This run uses the IHP SG13G2 PDK with a modified .lib file. The gates' delay, capacitance and power values were changed, so the results differ from those of the original IHP SG13G2. The other PDK files (.lef, .gds, wire RC) are unchanged.

[src/rtl/sha256_msg_sched.sv]
// SHA-256 message-schedule generator: loads a 16-word block, then emits W_t for
// rounds 0..63 from a sliding 16-word window, one word per round_en advance.
module sha256_msg_sched (
    input  logic        clk,
    input  logic        reset,
    input  logic [31:0] word_in,
    input  logic        word_valid,
    output logic        word_ready,
    input  logic        round_en,
    output logic [31:0] w_t,
    output logic        w_valid,
    output logic [5:0]  round_idx,
    output logic        done
);

    typedef enum logic {LOAD, RUN} state_t;

    state_t             state;
    state_t             state_next;
    logic [15:0][31:0]  window;
    logic [3:0]         ld_cnt;
    logic               accept;
    logic               advance;
    logic               last_round;
    logic [31:0]        w_new;

    function automatic logic [31:0] rotr(input logic [31:0] x, input int n);
        return (x >> n) | (x << (32 - n));
    endfunction

    function automatic logic [31:0] sigma0(input logic [31:0] x);
        return rotr(x, 7) ^ rotr(x, 18) ^ (x >> 3);
    endfunction

    function automatic logic [31:0] sigma1(input logic [31:0] x);
        return rotr(x, 17) ^ rotr(x, 19) ^ (x >> 10);
    endfunction

    always_comb begin
        accept     = (state == LOAD) && word_valid;
        advance    = (state == RUN) && round_en;
        last_round = advance && (round_idx == 6'd63);
        // Window slot 0 is W_{t}, so W_{t+16} draws on slots 14, 9, 1 and 0.
        w_new      = sigma1(window[14]) + window[9] + sigma0(window[1]) + window[0];
    end

    always_ff @(posedge clk or posedge reset) begin
        if (reset) begin
            state <= LOAD;
        end else begin
            state <= state_next;
        end
    end

    always_comb begin
        state_next = state;
        word_ready = 1'b0;
        w_valid    = 1'b0;
        case (state)
            LOAD: begin
                word_ready = 1'b1;
                if (accept && (ld_cnt == 4'd15)) begin
                    state_next = RUN;
                end
            end
            RUN: begin
                w_valid = 1'b1;
                if (last_round) begin
                    state_next = LOAD;
                end
            end
            default: state_next = LOAD;
        endcase
    end

    always_ff @(posedge clk or posedge reset) begin
        if (reset) begin
            window    <= '0;
            ld_cnt    <= '0;
            round_idx <= '0;
            w_t       <= '0;
            done      <= 1'b0;
        end else begin
            done <= last_round;
            if (accept) begin
                window <= {word_in, window[15:1]};
                ld_cnt <= ld_cnt + 4'd1;
                // Slot 1 becomes slot 0 after this shift, i.e. W0 of the block.
                if (ld_cnt == 4'd15) begin
                    w_t <= window[1];
                end
            end else if (advance) begin
                if (last_round) begin
                    round_idx <= '0;
                end else begin
                    window    <= {w_new, window[15:1]};
                    round_idx <= round_idx + 6'd1;
                    w_t       <= window[1];
                end
            end
        end
    end

endmodule

[config.mk]
export PLATFORM = ihp-sg13g2
export DESIGN_NAME = sha256_msg_sched
export DESIGN_NICKNAME = d
export VERILOG_FILES = /design/src/rtl/sha256_msg_sched.sv
export SDC_FILE = /design/constraint.sdc
export NUM_CORES = 2
export LEC_CHECK = 0
export ABC_CLOCK_PERIOD_IN_PS = 15250
export BUFFER_PORTS_ARGS = -buffer_cell sg13g2_buf_4
export CORE_UTILIZATION = 47
export DETAILED_ROUTE_END_ITERATION = 8
export GPL_TIMING_DRIVEN = 0
export LIB_FILES = /design/modified/sg13g2_stdcell_typ_1p20V_25C.lib
export PLACE_DENSITY_LB_ADDON = 0.1
export SKIP_CTS_REPAIR_TIMING = 1
export SLEW_MARGIN = 10
export SYNTH_ARGS = -nofsm -noshare
export SYNTH_HDL_FRONTEND = slang
export SYNTH_SLANG_ARGS = --single-unit
[constraint.sdc]
create_clock -name clk -period 15.25 [get_ports clk]
set_input_delay 3.05 -clock clk [delete_from_list [all_inputs] [get_ports clk]]
set_output_delay 3.05 -clock clk [all_outputs]
set_load 0.01 [all_outputs]
[ihp-sg13g2_excerpts/config.mk]
# From ihp-sg13g2/config.mk (excerpt)
# A value set with ?= is a default, which the design's own settings replace.
export DONT_USE_CELLS += \
sg13g2_lgcp_1 \
sg13g2_sighold \
sg13g2_slgcp_1 \
sg13g2_dfrbp_2
export IO_PLACER_V ?= Metal2
export IO_PLACER_H ?= Metal3
export CORE_MARGIN ?= 17.5
export PLACE_DENSITY ?= 0.65
export MIN_ROUTING_LAYER    ?= Metal2
export MAX_ROUTING_LAYER    ?= Metal5
[ihp-sg13g2_excerpts/tech.lef]
# From ihp-sg13g2/lef/sg13g2_tech.lef (excerpt)
LAYER Metal1
  TYPE ROUTING ;
  DIRECTION HORIZONTAL ;
  PITCH 0.42 ;
  WIDTH 0.16 ;
END Metal1
LAYER Metal2
  TYPE ROUTING ;
  DIRECTION VERTICAL ;
  PITCH 0.48 ;
  WIDTH 0.20 ;
END Metal2
LAYER Metal3
  TYPE ROUTING ;
  DIRECTION HORIZONTAL ;
  PITCH 0.42 ;
  WIDTH 0.20 ;
END Metal3
LAYER Metal4
  TYPE ROUTING ;
  DIRECTION VERTICAL ;
  PITCH 0.48 ;
  WIDTH 0.20 ;
END Metal4
LAYER Metal5
  TYPE ROUTING ;
  DIRECTION HORIZONTAL ;
  PITCH 0.42 ;
  WIDTH 0.20 ;
END Metal5
# From ihp-sg13g2/lef/sg13g2_stdcell.lef (excerpt)
SITE CoreSite
  CLASS CORE ;
  SIZE 0.48 BY 3.78 ;
END CoreSite
[ihp-sg13g2_excerpts/setRC.tcl]
# From ihp-sg13g2/setRC.tcl (excerpt)
# kohm/um and pF/um, for estimates until the routed wires are extracted.
set_layer_rc -layer Metal2 -resistance 2.53519E-03 -capacitance 1.69121E-04
set_layer_rc -layer Metal3 -resistance 1.54329E-03 -capacitance 1.82832E-04
set_layer_rc -layer Metal4 -resistance 6.31424E-04 -capacitance 1.66454E-04
set_layer_rc -layer Metal5 -resistance 6.84051E-04 -capacitance 8.57431E-05
set_wire_rc -signal -resistance 2.07259E-03 -capacitance 1.73072E-04
set_wire_rc -clock -resistance 2.48603E-03 -capacitance 1.44812E-04
[ihp-sg13g2_excerpts/modified/cells.lib]
/* Modified .lib (not the original IHP SG13G2 values) */
/* Excerpt of the modified library that the flow read. Cells: for some kinds of gate, the type with
   the most instances after synthesis. Some cells of the worst setup path after synthesis are
   included. Delay tables are given for some arcs of that path, cut to the rows and columns near its
   slews and loads. Where several tables fit an arc's edges, the slowest sets its delay; tables that
   set no delay on this path are left out. Further tables are examples, with their first few index
   points only. Everything else is left out. */
/* /design/modified/sg13g2_stdcell_typ_1p20V_25C.lib (modified) */
library (sg13g2_stdcell_typ_1p20V_25C) {
  delay_model : table_lookup;
  capacitive_load_unit (1,pf);
  leakage_power_unit : "1pW";
  time_unit : "1ns";
  voltage_unit : "1V";
  nom_voltage : 1.2;
  power_lut_template (POWER_7x7ds1) {
    variable_1 : input_transition_time;
    variable_2 : total_output_net_capacitance;
  }
  lu_table_template (TIMING_DELAY_7x7ds1) {
    variable_1 : input_net_transition;
    variable_2 : total_output_net_capacitance;
  }
  power_lut_template (passive_POWER_7x1ds1) {
    variable_1 : input_transition_time;
  }
  cell (sg13g2_a21oi_1) {
    area : 9.072;
    cell_leakage_power : 95.0159;
    pin (Y) {
      direction : "output";
      function : "!((A1*A2)+B1)";
      timing () {
        related_pin : "A2";
        timing_sense : negative_unate;
        timing_type : combinational;
        cell_fall (TIMING_DELAY_7x7ds1) {
          index_1 ("0.0186, 0.0966");
          index_2 ("0.001, 0.0234, 0.039");
          values ( \
            "0.0345439, 0.109212, 0.15978", \
            "0.0572949, 0.138711, 0.189698" \
          );
        }
      }
    }
    pin (A1) {
      direction : "input";
      capacitance : 0.00235086;
    }
    pin (A2) {
      direction : "input";
      capacitance : 0.0023786;
    }
    pin (B1) {
      direction : "input";
      capacitance : 0.00224507;
    }
  }
  cell (sg13g2_and2_1) {
    area : 9.072;
    cell_leakage_power : 89.4465;
    pin (X) {
      direction : "output";
      function : "(A*B)";
      timing () {
        related_pin : "A";
        timing_sense : positive_unate;
        timing_type : combinational;
        cell_rise (TIMING_DELAY_7x7ds1) {
          index_1 ("0.0186, 0.0966, 0.174");
          index_2 ("0.001, 0.0234, 0.039");
          values ( \
            "0.0868497, 0.176957, 0.234208", \
            "0.129018, 0.220401, 0.277552", \
            "0.15669, 0.249155, 0.306603" \
          );
        }
      }
    }
    pin (A) {
      direction : "input";
      capacitance : 0.00251713;
    }
    pin (B) {
      direction : "input";
      capacitance : 0.00251076;
    }
  }
  cell (sg13g2_buf_1) {
    area : 7.2576;
    cell_leakage_power : 62.8807;
    pin (X) {
      direction : "output";
      function : "A";
      timing () {
        related_pin : "A";
        timing_sense : positive_unate;
        timing_type : combinational;
        cell_fall (TIMING_DELAY_7x7ds1) {
          index_1 ("0.0186, 0.0966");
          index_2 ("0.001, 0.0234, 0.039, 0.0648, 0.108");
          values ( \
            "0.0663999, 0.135943, 0.179895, 0.252212, 0.373144", \
            "0.107706, 0.179091, 0.223127, 0.295502, 0.416449" \
          );
        }
      }
    }
    pin (A) {
      direction : "input";
      capacitance : 0.00165227;
    }
  }
  cell (sg13g2_dfrbpq_1) {
    area : 48.9888;
    cell_leakage_power : 372.677;
    pin (Q) {
      direction : "output";
      function : "IQ";
      timing () {
        related_pin : "CLK";
        timing_sense : non_unate;
        timing_type : rising_edge;
        cell_rise (TIMING_DELAY_7x7ds1) {
          index_1 ("0.0186, 0.0966");
          index_2 ("0.001, 0.0234, 0.039");
          values ( \
            "0.137555, 0.194969, 0.233087", \
            "0.170617, 0.228538, 0.266758" \
          );
        }
      }
    }
    pin (CLK) {
      direction : "input";
      capacitance : 0.00221574;
      internal_power () {
        rise_power (passive_POWER_7x1ds1) {
          index_1 ("0.0186, 0.0966");
          values ( \
            "0.0109363, 0.0105539" \
          );
        }
      }
    }
    pin (D) {
      direction : "input";
      capacitance : 0.0011357;
    }
    pin (RESET_B) {
      direction : "input";
      capacitance : 0.00406933;
    }
    ff (IQ,IQN) {
      clear : "RESET_B'";
      clocked_on : "CLK";
      next_state : "D";
    }
  }
  cell (sg13g2_inv_1) {
    area : 5.4432;
    cell_leakage_power : 42.2121;
    pin (Y) {
      direction : "output";
      function : "!(A)";
      timing () {
        related_pin : "A";
        timing_sense : negative_unate;
        timing_type : combinational;
        cell_rise (TIMING_DELAY_7x7ds1) {
          index_1 ("0.0186, 0.0966");
          index_2 ("0.001, 0.0234");
          values ( \
            "0.0265285, 0.109517", \
            "0.0513851, 0.164319" \
          );
        }
      }
    }
    pin (A) {
      direction : "input";
      capacitance : 0.00186384;
    }
  }
  cell (sg13g2_mux2_1) {
    area : 18.144;
    cell_leakage_power : 236.485;
    pin (X) {
      direction : "output";
      function : "(!S*A0)+(S*A1)";
      timing () {
        related_pin : "S";
        timing_sense : negative_unate;
        timing_type : combinational;
        when : "(A0 * !A1)";
        cell_rise (TIMING_DELAY_7x7ds1) {
          index_1 ("0.0966, 0.174, 0.3294");
          index_2 ("0.001, 0.0234, 0.039");
          values ( \
            "0.116113, 0.170203, 0.204287", \
            "0.132267, 0.186337, 0.220359", \
            "0.155195, 0.209315, 0.243385" \
          );
        }
      }
      internal_power () {
        related_pin : "S";
        rise_power (POWER_7x7ds1) {
          index_1 ("0.0186, 0.0966");
          index_2 ("0.001, 0.0234, 0.039");
          values ( \
            "0.00526453, 0.00548527, 0.00550122", \
            "0.00521155, 0.0054211, 0.00545498" \
          );
        }
      }
    }
    pin (A0) {
      direction : "input";
      capacitance : 0.00244688;
    }
    pin (A1) {
      direction : "input";
      capacitance : 0.00253846;
    }
    pin (S) {
      direction : "input";
      capacitance : 0.00444427;
    }
  }
  cell (sg13g2_nand2_1) {
    area : 7.2576;
    cell_leakage_power : 56.0595;
    pin (Y) {
      direction : "output";
      function : "!(A*B)";
    }
    pin (A) {
      direction : "input";
      capacitance : 0.00207787;
    }
    pin (B) {
      direction : "input";
      capacitance : 0.00214425;
    }
  }
  cell (sg13g2_nand3_1) {
    area : 9.072;
    pin (Y) {
      direction : "output";
      function : "!(A*B*C)";
      timing () {
        related_pin : "C";
        timing_sense : negative_unate;
        timing_type : combinational;
        cell_fall (TIMING_DELAY_7x7ds1) {
          index_1 ("0.0186, 0.0966, 0.174");
          index_2 ("0.001, 0.0234, 0.039");
          values ( \
            "0.0531505, 0.179037, 0.265462", \
            "0.0770904, 0.2081, 0.294988", \
            "0.0928968, 0.23267, 0.320703" \
          );
        }
      }
    }
    pin (A) {
      direction : "input";
      capacitance : 0.00207343;
    }
    pin (B) {
      direction : "input";
      capacitance : 0.00216683;
    }
    pin (C) {
      direction : "input";
      capacitance : 0.002145;
    }
  }
  cell (sg13g2_nor2_1) {
    area : 7.2576;
    cell_leakage_power : 53.071;
    pin (Y) {
      direction : "output";
      function : "!(A+B)";
      timing () {
        related_pin : "B";
        timing_sense : negative_unate;
        timing_type : combinational;
        cell_rise (TIMING_DELAY_7x7ds1) {
          index_1 ("0.0186, 0.0966");
          index_2 ("0.001, 0.0234, 0.039");
          values ( \
            "0.0294183, 0.139344, 0.214121", \
            "0.0484042, 0.168646, 0.243506" \
          );
        }
      }
    }
    pin (A) {
      direction : "input";
      capacitance : 0.0022197;
    }
    pin (B) {
      direction : "input";
      capacitance : 0.00213091;
    }
  }
  cell (sg13g2_o21ai_1) {
    area : 9.072;
    cell_leakage_power : 134.238;
    pin (Y) {
      direction : "output";
      function : "!((A1+A2)*B1)";
      timing () {
        related_pin : "A1";
        timing_sense : negative_unate;
        timing_type : combinational;
        cell_rise (TIMING_DELAY_7x7ds1) {
          index_1 ("0.0186, 0.0966");
          index_2 ("0.001, 0.0234");
          values ( \
            "0.0574837, 0.192319", \
            "0.0819995, 0.220188" \
          );
        }
      }
    }
    pin (A1) {
      direction : "input";
      capacitance : 0.00300068;
    }
    pin (A2) {
      direction : "input";
      capacitance : 0.00297313;
    }
    pin (B1) {
      direction : "input";
      capacitance : 0.00285657;
    }
  }
  cell (sg13g2_or2_1) {
    area : 9.072;
    cell_leakage_power : 101.108;
    pin (X) {
      direction : "output";
      function : "(A+B)";
      timing () {
        related_pin : "A";
        timing_sense : positive_unate;
        timing_type : combinational;
        cell_rise (TIMING_DELAY_7x7ds1) {
          index_1 ("0.0186, 0.0966, 0.174");
          index_2 ("0.001, 0.0234, 0.039");
          values ( \
            "0.0580577, 0.126011, 0.170747", \
            "0.0963363, 0.164829, 0.209619", \
            "0.121022, 0.19041, 0.235158" \
          );
        }
      }
    }
    pin (A) {
      direction : "input";
      capacitance : 0.00249344;
    }
    pin (B) {
      direction : "input";
      capacitance : 0.00232009;
    }
  }
  cell (sg13g2_xnor2_1) {
    area : 14.5152;
    cell_leakage_power : 124.651;
    pin (Y) {
      direction : "output";
      function : "!(A^B)";
      timing () {
        related_pin : "A";
        timing_sense : non_unate;
        timing_type : combinational;
        cell_rise (TIMING_DELAY_7x7ds1) {
          index_1 ("0.0186, 0.0966");
          index_2 ("0.001, 0.0234, 0.039");
          values ( \
            "0.0777864, 0.266573, 0.395176", \
            "0.117171, 0.312574, 0.441697" \
          );
        }
      }
      internal_power () {
        related_pin : "B";
        rise_power (POWER_7x7ds1) {
          index_1 ("0.0186, 0.0966");
          index_2 ("0.001, 0.0234");
          values ( \
            "0.0070001, 0.00697101", \
            "0.00670337, 0.00684211" \
          );
        }
      }
    }
    pin (A) {
      direction : "input";
      capacitance : 0.00449743;
    }
    pin (B) {
      direction : "input";
      capacitance : 0.00407065;
    }
  }
}
Results with the modified .lib:
# The excerpt's cells in the synthesized netlist
[synth_cell_usage]
columns = ["cell_type", "n", "area_um2"]
rows = [
  ["dfrbpq_1", 556, 27237.8],
  ["mux2_1", 521, 9453.0],
  ["xnor2_1", 248, 3599.8],
  ["buf_1", 209, 1516.8],
  ["nor2_1", 114, 827.4],
  ["o21ai_1", 96, 870.9],
  ["nand2_1", 96, 696.7],
  ["a21oi_1", 95, 861.8],
  ["inv_1", 32, 174.2],
  ["nand3_1", 18, 163.3],
  ["or2_1", 18, 163.3],
  ["and2_1", 17, 154.2],
  ["types not in the excerpt (22)", 253, 3123.7],
  ["all cells", 2273, 48842.9],
]

# Cell delays on the worst setup path before layout
# No wires, ideal clock.
[synth_launch]
kind = "input to register"
port_arrival_ns = 3.0500
[synth_path_arcs]
columns = ["cell_type", "pins", "edges", "input_transition_ns", "fanout", "load_cap_pF", "cell_delay_ns", "out_arrival_ns"]
rows = [
  ["nor2b_1", "B_N to Y", "rise to rise", 0.0000, 1, 0.0019, 0.0576, 3.1076],
  ["buf_2", "A to X", "rise to rise", 0.0350, 7, 0.0139, 0.1055, 3.2131],
  ["nand3_1", "C to Y", "rise to fall", 0.0512, 2, 0.0061, 0.0925, 3.3056],
  ["nor2_1", "B to Y", "fall to rise", 0.0714, 3, 0.0090, 0.0840, 3.3896],
  ["a21oi_1", "A2 to Y", "rise to fall", 0.0825, 1, 0.0016, 0.0554, 3.4451],
  ["buf_1", "A to X", "fall to fall", 0.0298, 5, 0.0137, 0.1119, 3.5570],
  ["buf_1", "A to X", "fall to fall", 0.0651, 10, 0.0440, 0.2198, 3.7768],
  ["mux2_1", "S to X", "fall to rise", 0.1784, 1, 0.0011, 0.1332, 3.9100],
]
[synth_capture]
arrival_time_ns = 3.9100
required_ns = 15.1481
setup_slack_ns = 11.2380

Results with the modified .lib:
==> results.json <==
{
  "rows": 84,
  "hold_path.class": "reg2reg",
  "ys_top_cells_by_count": "dfrbpq_1, mux2_1, xnor2_1",
  "ys_warn_count": 1,
  "grt_pass1_wl_um": 139000,
  "fin_crit_sh_pct": 31.0,
  "crit_fanout": 8,
  "drv_fanout": 1,
  "area_growth_pct": 13.8,
  "yosysUniqueCellTypes": 34,
  "avgSynthCellArea_um2": 21.5,
  "synth_most_common_cell": "dfrbpq_1",
  "htreeDepth": 4,
  "wl_per_cell_um": 36.0,
  "cts_buffers": 87,
  "cts_num_sinks": 556,
  "n_tap_cell": 0,
  "slew_viol_final": 0,
  "failed_checks": "max-fanout violations",
  "layout_min_cycle_time_ps": 4730,
  "gp_congestion": 0.501,
  "synth_area_mm2": 0.0488,
  "synthCells": 2273,
  "ios": 77,
  "cts_tree": "built",
  "status": "finished, violations left",
  "setup_viol": 0,
  "synth_ff_type": "dfrbpq_1",
  "grt_pass1_vias": 17600,
  "critical_path_required_ps": 15540,
  "num_vias": 16900,
  "cp-start-kind": "input pin",
  "ys_seq_area_share_pct": 55.8,
  "cp.arrival_ps": 5020,
  "clk_latency_ps": 430,
  "drv_cap": 0,
  "hold_viol": 0,
  "cts.clk_slew.worst_paths_ps": 30,
  "crit_path_end_kind": "flip-flop",
  "totalWireLength_um": 94300,
  "core_area_mm2": 0.102,
  "grt_start_max_net_pins": 17,
  "dr.pass1.iters": 5,
  "relSlewSlack_pct": 78.4,
  "synth_top_area_cell": "dfrbpq_1",
  "grt_usage_pct": 9.74,
  "critPathKind": "in2reg",
  "n_antenna_cell": 0,
  "ant_nets": 0,
  "nNetsFinal": 2643,
  "rsz0062_at_grt": "no",
  "drive_gt1_share_pct": 8.49,
  "synth_top_area_share_pct": 55.8,
  "die_y_um": 357,
  "hpwlAfterDp_um": 74500,
  "syn_nets": 2309,
  "clockBufferDepth": 3,
  "drc": 0,
  "clockRootBuffer": "buf_16",
  "io_buffers": 76,
  "fin_skew_ps": 37.0,
  "gr-total-overflow": 0,
  "die_area_mm2": 0.128,
  "synthTopCellsByArea": "dfrbpq_1, mux2_1, xnor2_1",
  "die_w_um": 357,
  "grt_antenna_before_repair": 1,
  "worst_pin_slew_ps": 542,
  "fmax_mhz": 212,
  "start_util_pct": 47.8,
  "drtIter0Drc": 825,
  "vias_per_cell": 6.45,
  "setup_tns_ps": 0,
  "yosys_register_bits": 556
}
[registers in the layout, summed over array words and instances, names as in the netlist]
name / flops
w_t: 32
done: 1
ld_cnt: 4
state: 1
round_idx: 6
window: 512
[area by class of cell]
class | instances | area (um^2)
timing repair buffer | 245 | 2330
fill | 5153 | 46700
clock inverter | 1 | 10.9
inverter | 33 | 181
sequential | 556 | 27200
clock buffer | 97 | 4400
multi-input combinational | 1433 | 19300
buffer | 251 | 2100
[cells by family after synthesis]
family                    count (synthesis)  share of synthesized area [%]
AOI/OAI and AO/OA                       253                           5.14
DFF                                     556                           55.8
muxes                                   521                           19.4
and+or+nand+nor                         353                           5.99
buffers and inverters                   284                           4.66
xor gates and xnor gates                306                           9.09
[critical path, cell delays in order]
cell	delay, ps
buf_4	80
nand2_1	70
nor2_1	40
buf_2	110
nor2_1	50
buf_1	250
buf_1	300
buf_1	330
buf_1	510
mux2_1	200
[metrics by stage]
step	area (um^2)	util (%)	hold WS, ps	instances	worst slack, ps
6_report	55600	54.4	229	2616	10520
5_1_grt	55600	54.4	133	2616	10350
4_1_cts	55600	54.4	245	2616	10500
3_5_place_dp	51200	50.0	238	2518	10050
3_3_place_gp	49900	48.8	233	2349	-1960
2_1_floorplan	48800	-	223	2273	2570
[layer usage]
layer / wire [um] / track usage [%] / part of all wire, % / vias up
Metal1: - / - / - / 8780
Metal2: 47200 / 22.8 / 50 / 7720
Metal3: 43800 / 16.4 / 46 / 360
Metal4: 3320 / 0.396 / 3.5 / 2
Metal5: 2 / 0 / 0.0021 / -
[final timing paths]
kind	start	to	slack (ps)	depth (start not counted)
min reg2reg	window[432]	window[400]	230	1
max	round_en	window[346]	10520	10
min in group asynchronous	reset	window[395]	3510	4
min	window[432]	window[400]	230	1
max in group asynchronous	reset	window[204]	10630	7
max reg2reg	window[450]	window[510]	11270	21
[placed cells by master, fill, tap and decap left out, types with 4 or more instances in the layout]
master and instances:
nand2b_1 23, a22oi_1 19, xor2_1 58, buf_4 82
and2_1 17, nor2b_1 19, buf_8 6, or3_1 4
nor2_1 114, nand2_1 96, a21oi_1 95, buf_1 378
nand3b_1 4, a21o_1 30, a221oi_1 13, dfrbpq_1 556
or2_1 18, buf_2 27, nor3_1 24, nand3_1 18
xnor2_1 248, mux2_1 521, nand4_1 5, o21ai_1 96
buf_16 99, inv_1 32
Power is left out: the tool's default activity adds up to more than one toggle a clock period on the data nets, which glitch-free logic cannot reach.
